$ cat src/rtl/timing_sequence_counter.sv
// ----------------------------------------------------------------------------
// timing_sequence_counter
//
// Sequence counter (SC) plus run-control FSM for the common-bus basic
// computer. sc_count feeds the timing decoder that produces T0..T(2**W-1).
// The control unit clears SC at the end of every instruction with sc_clr.
// Supports free-run, single-step, wait-state hold and halt.
//
// Ports
//   clk          rising-edge clock
//   rst          synchronous, active-high reset (overrides all other inputs)
//   start        level; IDLE/HALT -> RUN (or STEP when step_mode=1)
//   step_mode    sampled only on an accepted start; 1 = single-step
//   step_pulse   in STEP, advance SC by one in this cycle
//   sc_hold      wait state; freezes SC in RUN/STEP
//   sc_clr       end of instruction; SC <- 0 next cycle
//   halt_req     HLT instruction / operator stop
//   sc_count     current timing state (registered)
//   running      1 in RUN or STEP (registered)
//   halted       1 in HALT (registered)
//   instr_done   one-cycle pulse after an accepted sc_clr
//   instr_count  accepted sc_clr count since reset, wraps silently
//   sc_overflow  sticky; SC wrapped all-ones -> 0 without an sc_clr
// ----------------------------------------------------------------------------
module timing_sequence_counter #(
   parameter int CNT_WIDTH = 4,
   parameter int IC_WIDTH  = 16
) (
   input  logic                 clk,
   input  logic                 rst,
   input  logic                 start,
   input  logic                 step_mode,
   input  logic                 step_pulse,
   input  logic                 sc_hold,
   input  logic                 sc_clr,
   input  logic                 halt_req,
   output logic [CNT_WIDTH-1:0] sc_count,
   output logic                 running,
   output logic                 halted,
   output logic                 instr_done,
   output logic [IC_WIDTH-1:0]  instr_count,
   output logic                 sc_overflow
);

   typedef enum logic [1:0] {
      IDLE = 2'd0,
      RUN  = 2'd1,
      STEP = 2'd2,
      HALT = 2'd3
   } state_t;

   localparam logic [CNT_WIDTH-1:0] SC_MAX = {CNT_WIDTH{1'b1}};

   state_t               state, state_nxt;
   logic [CNT_WIDTH-1:0] sc_nxt;
   logic                 done_nxt;
   logic [IC_WIDTH-1:0]  ic_nxt;
   logic                 ovf_nxt;
   logic                 advance;

   // State register and all outputs are flops; running/halted are registered
   // decodes of the next state so they line up with the state itself.
   always_ff @(posedge clk) begin
      if (rst) begin
         state       <= IDLE;
         sc_count    <= '0;
         running     <= 1'b0;
         halted      <= 1'b0;
         instr_done  <= 1'b0;
         instr_count <= '0;
         sc_overflow <= 1'b0;
      end else begin
         state       <= state_nxt;
         sc_count    <= sc_nxt;
         running     <= (state_nxt == RUN) || (state_nxt == STEP);
         halted      <= (state_nxt == HALT);
         instr_done  <= done_nxt;
         instr_count <= ic_nxt;
         sc_overflow <= ovf_nxt;
      end
   end

   // Next-state / SC update. In RUN/STEP exactly one action applies per cycle:
   // halt_req, then sc_clr, then sc_hold, then advance.
   always_comb begin
      state_nxt = state;
      sc_nxt    = sc_count;
      done_nxt  = 1'b0;
      ic_nxt    = instr_count;
      ovf_nxt   = sc_overflow;
      advance   = 1'b0;

      unique case (state)
         IDLE: begin
            sc_nxt = '0;
            if (start) state_nxt = step_mode ? STEP : RUN;
         end

         RUN, STEP: begin
            if (halt_req) begin
               // A coincident sc_clr is dropped: the instruction did not retire.
               state_nxt = HALT;
            end else if (sc_clr) begin
               sc_nxt   = '0;
               done_nxt = 1'b1;
               ic_nxt   = instr_count + 1'b1;
            end else if (!sc_hold) begin
               advance = (state == RUN) || step_pulse;
            end
            if (advance) begin
               sc_nxt = sc_count + 1'b1;
               if (sc_count == SC_MAX) ovf_nxt = 1'b1;
            end
         end

         HALT: begin
            // Restart always begins a fresh instruction at T0.
            if (start) begin
               sc_nxt    = '0;
               state_nxt = step_mode ? STEP : RUN;
            end
         end

         default: state_nxt = IDLE;
      endcase
   end

endmodule
$ cat config.mk
export PLATFORM = ihp-sg13g2
export DESIGN_NAME = timing_sequence_counter
export DESIGN_NICKNAME = d
export VERILOG_FILES = /design/src/rtl/timing_sequence_counter.sv
export SDC_FILE = /design/constraint.sdc
export NUM_CORES = 1
export LEC_CHECK = 0
export ABC_AREA = 1
export BUFFER_PORTS_ARGS = -buffer_cell sg13g2_buf_4
export CAP_MARGIN = 30
export CORE_AREA = 20 20 90 93
export DETAILED_ROUTE_END_ITERATION = 10
export DIE_AREA = 0 0 110 113
export GPL_TIMING_DRIVEN = 0
export PLACE_DENSITY_LB_ADDON = 0.05
export REMOVE_ABC_BUFFERS = 1
export SYNTH_ARGS = -nofsm -noshare
export SYNTH_HDL_FRONTEND = slang
export SYNTH_SLANG_ARGS = --single-unit
export TNS_END_PERCENT = 1
$ cat constraint.sdc
create_clock -name clk -period 1.52 [get_ports clk]
set_input_delay 0.304 -clock clk [delete_from_list [all_inputs] [get_ports clk]]
set_output_delay 0.304 -clock clk [all_outputs]
set_load 0.05 [all_outputs]
=== Yosys cells after proc, flatten, opt, wreduce, memory -nomap -nowiden ===
Index checks and enable logic that the tools add are counted.
W data, S select, Z words.

* Output and inout bits: 24
* Flip-flop bits (word level): 26
* Input bits: 8
* Logic and storage cells: 44

* Muxes and demuxes: 14
* Add/subtract/negate cells: 2
* Equal/unequal tests: 10
* Bitwise logic cells: 2
* Reduce and logical (&&, ||, !) cells: 9

{| class="wikitable"
|+ Operators with widths
! operator !! number
|-
| $add A16 B1 Y16 const B || 1
|-
| $mux W4 || 4
|-
| $pmux W4 S3 || 1
|-
| $reduce_and A3 Y1 || 3
|-
| $eq A2 B2 Y1 const B || 4
|-
| $mux W2 || 3
|-
| $ne A3 B3 Y1 const B || 2
|-
| $mux W1 || 5
|-
| $add A4 B1 Y4 const B || 1
|-
| $eq A2 B1 Y1 const B || 2
|-
| $eq A4 B4 Y1 const B || 1
|-
| $pmux W2 S2 || 1
|-
| $reduce_or A2 Y1 || 2
|-
| $reduce_or A3 Y1 || 1
|-
| $logic_not A2 Y1 || 1
|-
| $logic_or A1 B1 Y1 || 2
|-
| $ne A2 B2 Y1 const B || 1
|-
| $not A1 Y1 || 2
|}

=== Longest topological paths before layout ===
Gate-level depths: netlist of run 1.

* Depth after elaboration: 8
* Depth in mapped cells: 11
* Depth with buffers taken out: 11

=== Worst setup path before layout of run 1 ===
No wires, ideal clock.

* Kind: reg-to-reg
* Start: register instr_count[0]
* End: register instr_count[13]
* Library setup time: 0.130 ns
* Required time: 1.390 ns
* Buffers on the path: 0
* Cell stages (with the launch flop): 10
* Clock period less this slack: 1.550 ns
* Setup slack: -0.030 ns
* Data arrival time: 1.420 ns
* Path through: dfrbpq_1 nand2_1 nor3_1 nand4_1 nor3_2 nand4_1 nor2_1 and2_1 nor2_1 nor3_1

* Word-level cells in the longest chain between the ends: 1

{| class="wikitable"
|+ RTL lines
! item !! line !! source
|-
| start, declared || 41 || <nowiki>output logic [IC_WIDTH-1:0] instr_count,</nowiki>
|-
| start signal, assigned || 78 || <nowiki>instr_count <= ic_nxt;</nowiki>
|-
| $add A16 B1 Y16 || 106 || <nowiki>ic_nxt = instr_count + 1'b1;</nowiki>
|}

No other way between the ends.
A chain may end at the register's enable or synchronous reset.

=== Final worst setup path of run 1 ===
* Start: register instr_count[0]
* End: register instr_count[14]

The elaborated chain is that of the path after synthesis.

==> results of run 1 <==
==> power breakdown <==
part / switching (mW) / internal (mW) / total, mW
logic: 0.128 / 0.0722 / 0.200
registers: 0.0145 / 0.973 / 0.988
clock network: 0.144 / 0.126 / 0.270
==> cells by family (layout without fill, tap and decap cells) <==
logic type | count (synthesis) | count (layout) | share of synthesized area [%]
simple gates | 75 | 75 | 28.6
flops | 26 | 26 | 58.1
buf+inv | 26 | 77 | 6.62
compound gates | 13 | 13 | 5.70
other cells | 1 | 26 | 0.331
xor+xnor | 1 | 1 | 0.662
==> per-stage QoR <==
step / instances / hold slack (ns) / cell area (sq um) / setup WS (ns) / power [mW]
detailed placement: 199 / 0.291 / 2830 / -0.270 / 1.18
global route: 218 / 0.327 / 3030 / -0.0877 / 1.52
CTS: 210 / 0.304 / 2950 / 0.0156 / 1.46
global placement: 196 / 0.281 / 2810 / -0.227 / 1.18
finish: 218 / 0.301 / 3030 / 0.0795 / 1.46
floorplan: 165 / 0.360 / 2360 / -0.0297 / 1.12
==> metal layers <==
metal / vias to the layer above / global-route usage (%) / share of wire (%)
Metal2: 454 / 11.2 / 56
Metal5: - / 0 / 0
Metal3: 11 / 6.95 / 43
Metal4: 0 / 0 / 0.92
Metal1: 601 / - / -
==> sequential cells by signal (all words and copies together) (netlist names) <==
register	flops
halted	1
instr_count	16
instr_done	1
running	1
sc_count	4
sc_overflow	1
state	2
==> worst reg2reg max path, delay by kind of cell, from the launching register on <==
kind | cells | stage delay [ns]
compound gates | 1 | 0.06
buf+inv | 2 | 0.23
simple gates | 7 | 0.82
flops | 1 | 0.22
==> area by class of cell <==
class | instances | area [sq um] | share of cell area, %
repair buffers | 46 | 561 | 18.5
multi-input cells | 89 | 789 | 26.0
inverters | 24 | 131 | 4.31
tie cells | 26 | 189 | 6.23
clock inverters | 2 | 10.9 | 0.359
flip-flops and latches | 26 | 1280 | 42.2
clock buffers | 5 | 72.6 | 2.40
==> final timing paths <==
| kind | from | end | slack, ns | cells after the start |
|---|---|---|---|---|
| max | instr_count[0]$_SDFFE_PP0P_ | instr_count[14]$_SDFFE_PP0P_ | 0.08 | 10 |
| min | sc_overflow$_SDFFE_PP0P_ | sc_overflow$_SDFFE_PP0P_ | 0.30 | 2 |
| min reg2reg | sc_overflow$_SDFFE_PP0P_ | sc_overflow$_SDFFE_PP0P_ | 0.30 | 2 |
| max reg2reg | instr_count[0]$_SDFFE_PP0P_ | instr_count[14]$_SDFFE_PP0P_ | 0.08 | 10 |
==> cells in the mapped netlist <==
master	count	area (sq um)
a21oi_1	5	45.4
a22oi_1	4	43.4
and2_1	1	9.07
buf_1	2	14.5
dfrbpq_1	26	1270
inv_1	24	131
nand2_1	11	79.8
nand2b_1	1	9.07
nand3_1	1	9.07
nand4_1	2	21.8
nor2_1	31	225
nor2b_1	5	45.4
nor2b_2	1	12.7
nor3_1	19	172
nor3_2	2	32.7
nor4_1	1	10.9
o21ai_1	4	36.3
tiehi	1	7.26
xnor2_1	1	14.5
==> timing repair <==
action                     CTS  global route
setup buffers                4             8
resized for setup            0             7
setup endpoints to repair    4             5
pin swaps                    4             5
==> metrics.cfg, run 1 <==
[critical_path]
crit_required_ns = 1.60
critical-path-top-delay-family = simple AND/OR/NAND/NOR gates
cp-start-kind = flop
endpoint_kind = flop
cpMaxStageDelayCell = dfrbpq_1
crit_fanout = 4
critical_path.most_common_cell = nor3_2
cp_cell_sequence = nand2_2 -> nor3_2 -> nand4_1 -> nor3_2 -> nand4_1 -> buf_2 -> nor3_2 -> buf_1 -> o21ai_1 -> nor2b_1
cp.arrival_ns = 1.52
cp_slowest_stage_delay_ns = 0.22
critPathBufInv = 2
critical_path_class = flop to flop

[worst_hold_path]
hp-class = flop to flop

[finish]
nNetsFinal = 226
final_cell_mix = buf_4 (36), nor2_1 (29), inv_1 (26), tiehi (26), dfrbpq_1 (24)
drive_above_1_share_pct = 21.6
mostFrequentLayoutCell = buf_4
fin_util_pct = 64.0
area_growth_pct = 38.1
fill_cells = 250
antennaDiodeCount = 0

[global_routing]
grt_pass1_wl_mm = 6.01
grt_overflow = 0
grt_util_all_layers_pct = 4.39
grt_max_degree = 9
grt_pass1_vias = 1075
antenna_found_initial = 0

[drt]
routedWlPerCell_microns = 17.9
vias = 1066
metal3_length_mm = 1.66
wl_metal2_mm = 2.20
ant_nets = 0
metal4WireLength_microns = 36
wl_mm = 3.90
drt_iter0_drc = 49
vias_per_cell = 4.89
drc_errors = 0
first_pass_iters = 4

[job]
maxCapViolations = 0

[timing]
slew_headroom_pct = 93.4
period_needed_ns = 1.44
setup_viol = 0
finalHoldViolCount = 0
fin_tns_setup_ns = 0
clock.fmax_mhz = 694
finalCritPeriodShare_pct = 94.8
drv_fanout = 0
fin_worst_skew_ns = 0.00331
finalMaxSlewViolations = 0
rsz0062_at_grt = true
worst_pin_slew_ns = 0.166

[place]
gp_congestion = 0.521
io_buffers = 31
dp_hpwl_mm = 3.06

[clock_tree]
cts_tree = built
cts.sinks = 26
clockBufferDepth = 2
cts_hold_buf = 0
clk_pin_slew_ns = 0.05
cts_max_level = 2
root_buffer = buf_4
numCtsBuffers = 5
clock_latency_ns = 0.19

[pwr]
pwr_density_cell_nw_per_um2 = 481
p_leak_nw = 123
ir_drop_v = 0.00298

[synth]
synth-seq-area-share_pct = 58.1
synth.distinct_cells = 19
synth_cells = 142
ys_ff_latch = 26
synth_area_sq_um = 2190
yosysWarnings = 1
syn_area_per_cell_sq_um = 15.4

[floorplan]
core-area_sq_um = 4740
start_util_pct = 46.3
die_w_microns = 110
rows = 18
tapCellCount = 0
die-area_sq_um = 12400
ios = 32
die_y_microns = 113

[run_status]
status = completed

(Power assumes the default switching activity.)
==> run 2: changes to the inputs <==
Settings changed: RECOVER_POWER set to 50.
==> metrics.cfg, run 2 (synthesis gave the netlist of run 1 again) <==
[floorplan]
ios = 32  ; unchanged
start_util_pct = 46.3  ; unchanged
tapCellCount = 0  ; unchanged
die_y_microns = 113  ; unchanged
die-area_sq_um = 12400  ; unchanged
rows = 18  ; unchanged
die_w_microns = 110  ; unchanged
core-area_sq_um = 4740  ; unchanged

[global_routing]
grt_max_degree = 9  ; unchanged
antenna_found_initial = 0  ; unchanged
grt_util_all_layers_pct = 4.39  ; unchanged
grt_overflow = 0  ; unchanged
grt_pass1_vias = 1075  ; unchanged
grt_pass1_wl_mm = 6.01  ; unchanged

[drt]
highest_layer = Metal4
first_pass_iters = 4  ; unchanged
wl_mm = 3.88  ; -0.28%
routedWlPerCell_microns = 17.8  ; -0.28%
wl_metal2_mm = 2.18  ; -0.73%
vias_per_cell = 4.89  ; unchanged
vias = 1066  ; unchanged
drc_errors = 0  ; unchanged
metal3_length_mm = 1.65  ; -1.1%
ant_nets = 0  ; unchanged
metal4WireLength_microns = 59  ; +64%
drt_iter0_drc = 47  ; -4.1%

[timing]
worst_pin_slew_ns = 0.232  ; +0.0665 ns
setup_viol = 0  ; unchanged
drv_fanout = 0  ; unchanged
clock.fmax_mhz = 696  ; +0.24%
holdWs_ns = 0.298  ; -0.00294 ns
fin_worst_skew_ns = 0.00331  ; +0.0000000100 ns
finalCritPeriodShare_pct = 94.5  ; -0.22 points
setup_ws_ns = 0.0829  ; +0.00339 ns
rsz0062_at_grt = true
slew_headroom_pct = 90.7  ; -2.7 points
period_needed_ns = 1.44  ; -0.00339 ns
finalHoldViolCount = 0  ; unchanged
finalMaxSlewViolations = 0  ; unchanged

[clock_tree]
clockBufferDepth = 2  ; unchanged
clock_latency_ns = 0.19  ; about the same
cts.sinks = 26  ; unchanged
clk_pin_slew_ns = 0.05  ; about the same
cts_tree = built
cts_max_level = 2  ; unchanged
numCtsBuffers = 5  ; unchanged
root_buffer = buf_4

[pwr]
pwr_density_cell_nw_per_um2 = 482  ; +0.20%
power_mw = 1.44  ; -1.0%
ir_drop_v = 0.00298  ; about the same
p_leak_nw = 124  ; +0.55%

[critical_path]
critical_path_class = flop to flop
endpoint_kind = flop
r2r_start = instr_count[0]$_SDFFE_PP0P_
cp-startpoint = instr_count[0]$_SDFFE_PP0P_
crit_required_ns = 1.60  ; about the same
cp.arrival_ns = 1.51  ; about the same
cp-start-kind = flop
crit_fanout = 4  ; unchanged

[finish]
largest_reg_flops = 16  ; unchanged
regMostFlops = instr_count
multiInputGateArea_sq_um = 789  ; unchanged
final_area_sq_um = 2990  ; -1.2%
area_growth_pct = 36.5
nNetsFinal = 226  ; unchanged
regArea_sq_um = 1280  ; unchanged
mostFrequentLayoutCell = buf_4
largestRegisters = instr_count (16), sc_count (4), state (2)
final_cell_mix = buf_4 (31), nor2_1 (29), inv_1 (26), tiehi (26), dfrbpq_1 (24)
fill_cells = 255  ; +2.0%
drive_above_1_share_pct = 19.3  ; -2.3 points
antennaDiodeCount = 0  ; unchanged

[place]
dp_hpwl_mm = 3.06  ; unchanged
placed_area_sq_um = 2830  ; unchanged
pre_cts_ws_ns = -0.270  ; unchanged
io_buffers = 31  ; unchanged
gp_congestion = 0.521  ; unchanged

[run_status]
status = completed

[worst_hold_path]
hp-start = sc_overflow$_SDFFE_PP0P_
hp-class = flop to flop

[job]
maxCapViolations = 0  ; unchanged

-- run 2: cell count changes in the layout (fill, tap and decap cells not counted) --
cell,previous run,this run
buf_4,36,31
buf_1,14,19
-- run 2: power by group --
part	internal, mW	total [mW]	switching [mW]
combinational	0.0598	0.187	0.127
sequential	0.973	0.986	0.0131
clock	0.126	0.270	0.144
-- run 2: repair_timing --
action | in CTS | in global routing
setup buffers | 4 | 8
pin swaps | 4 | 5
hold buffers | 0 | 0
endpoints found under the setup margin | 4 | 5
gates resized for setup | 0 | 7
-- run 2: cell type report --
cell class | instances | share of cell area [%]
clock buffer | 5 | 2.42
clock inverter | 2 | 0.364
inverter | 24 | 4.36
multi-input combinational | 89 | 26.4
sequential | 26 | 42.7
tie | 26 | 6.30
timing repair buffer | 46 | 17.5
-- run 2: path summary, 6_finish.rpt --
path / end / slack, ns / cells past startpoint
worst min-delay path: sc_overflow$_SDFFE_PP0P_ / 0.30 / 2
worst min register to register: sc_overflow$_SDFFE_PP0P_ / 0.30 / 2
worst max register to register: instr_count[14]$_SDFFE_PP0P_ / 0.08 / 10
worst max-delay path: instr_count[14]$_SDFFE_PP0P_ / 0.08 / 10
-- run 2: per-layer routing --
layer	up-vias	track usage, %
Metal1	600	-
Metal2	448	11.2
Metal3	18	6.95
Metal4	0	0
Metal5	-	0
-- run 2: critical path, cell delays in order, from the launching register on --
cell and delay, ns:
dfrbpq_1 0.22, nand2_2 0.08, nor3_2 0.10, nand4_1 0.20, nor3_2 0.12, nand4_1 0.11, buf_2 0.12, nor3_2 0.15
buf_1 0.11, o21ai_1 0.06, nor2b_1 0.05
-- run 2: stage by stage --
step                      util [%]  std cells  TNS (ns)
after floorplan                  -        165   -0.0519
after global placement        59.3        196    -0.817
after detailed placement      59.8        199     -1.01
after CTS                     62.2        210         0
after global routing          63.2        218    -0.175
final                         63.2        218         0
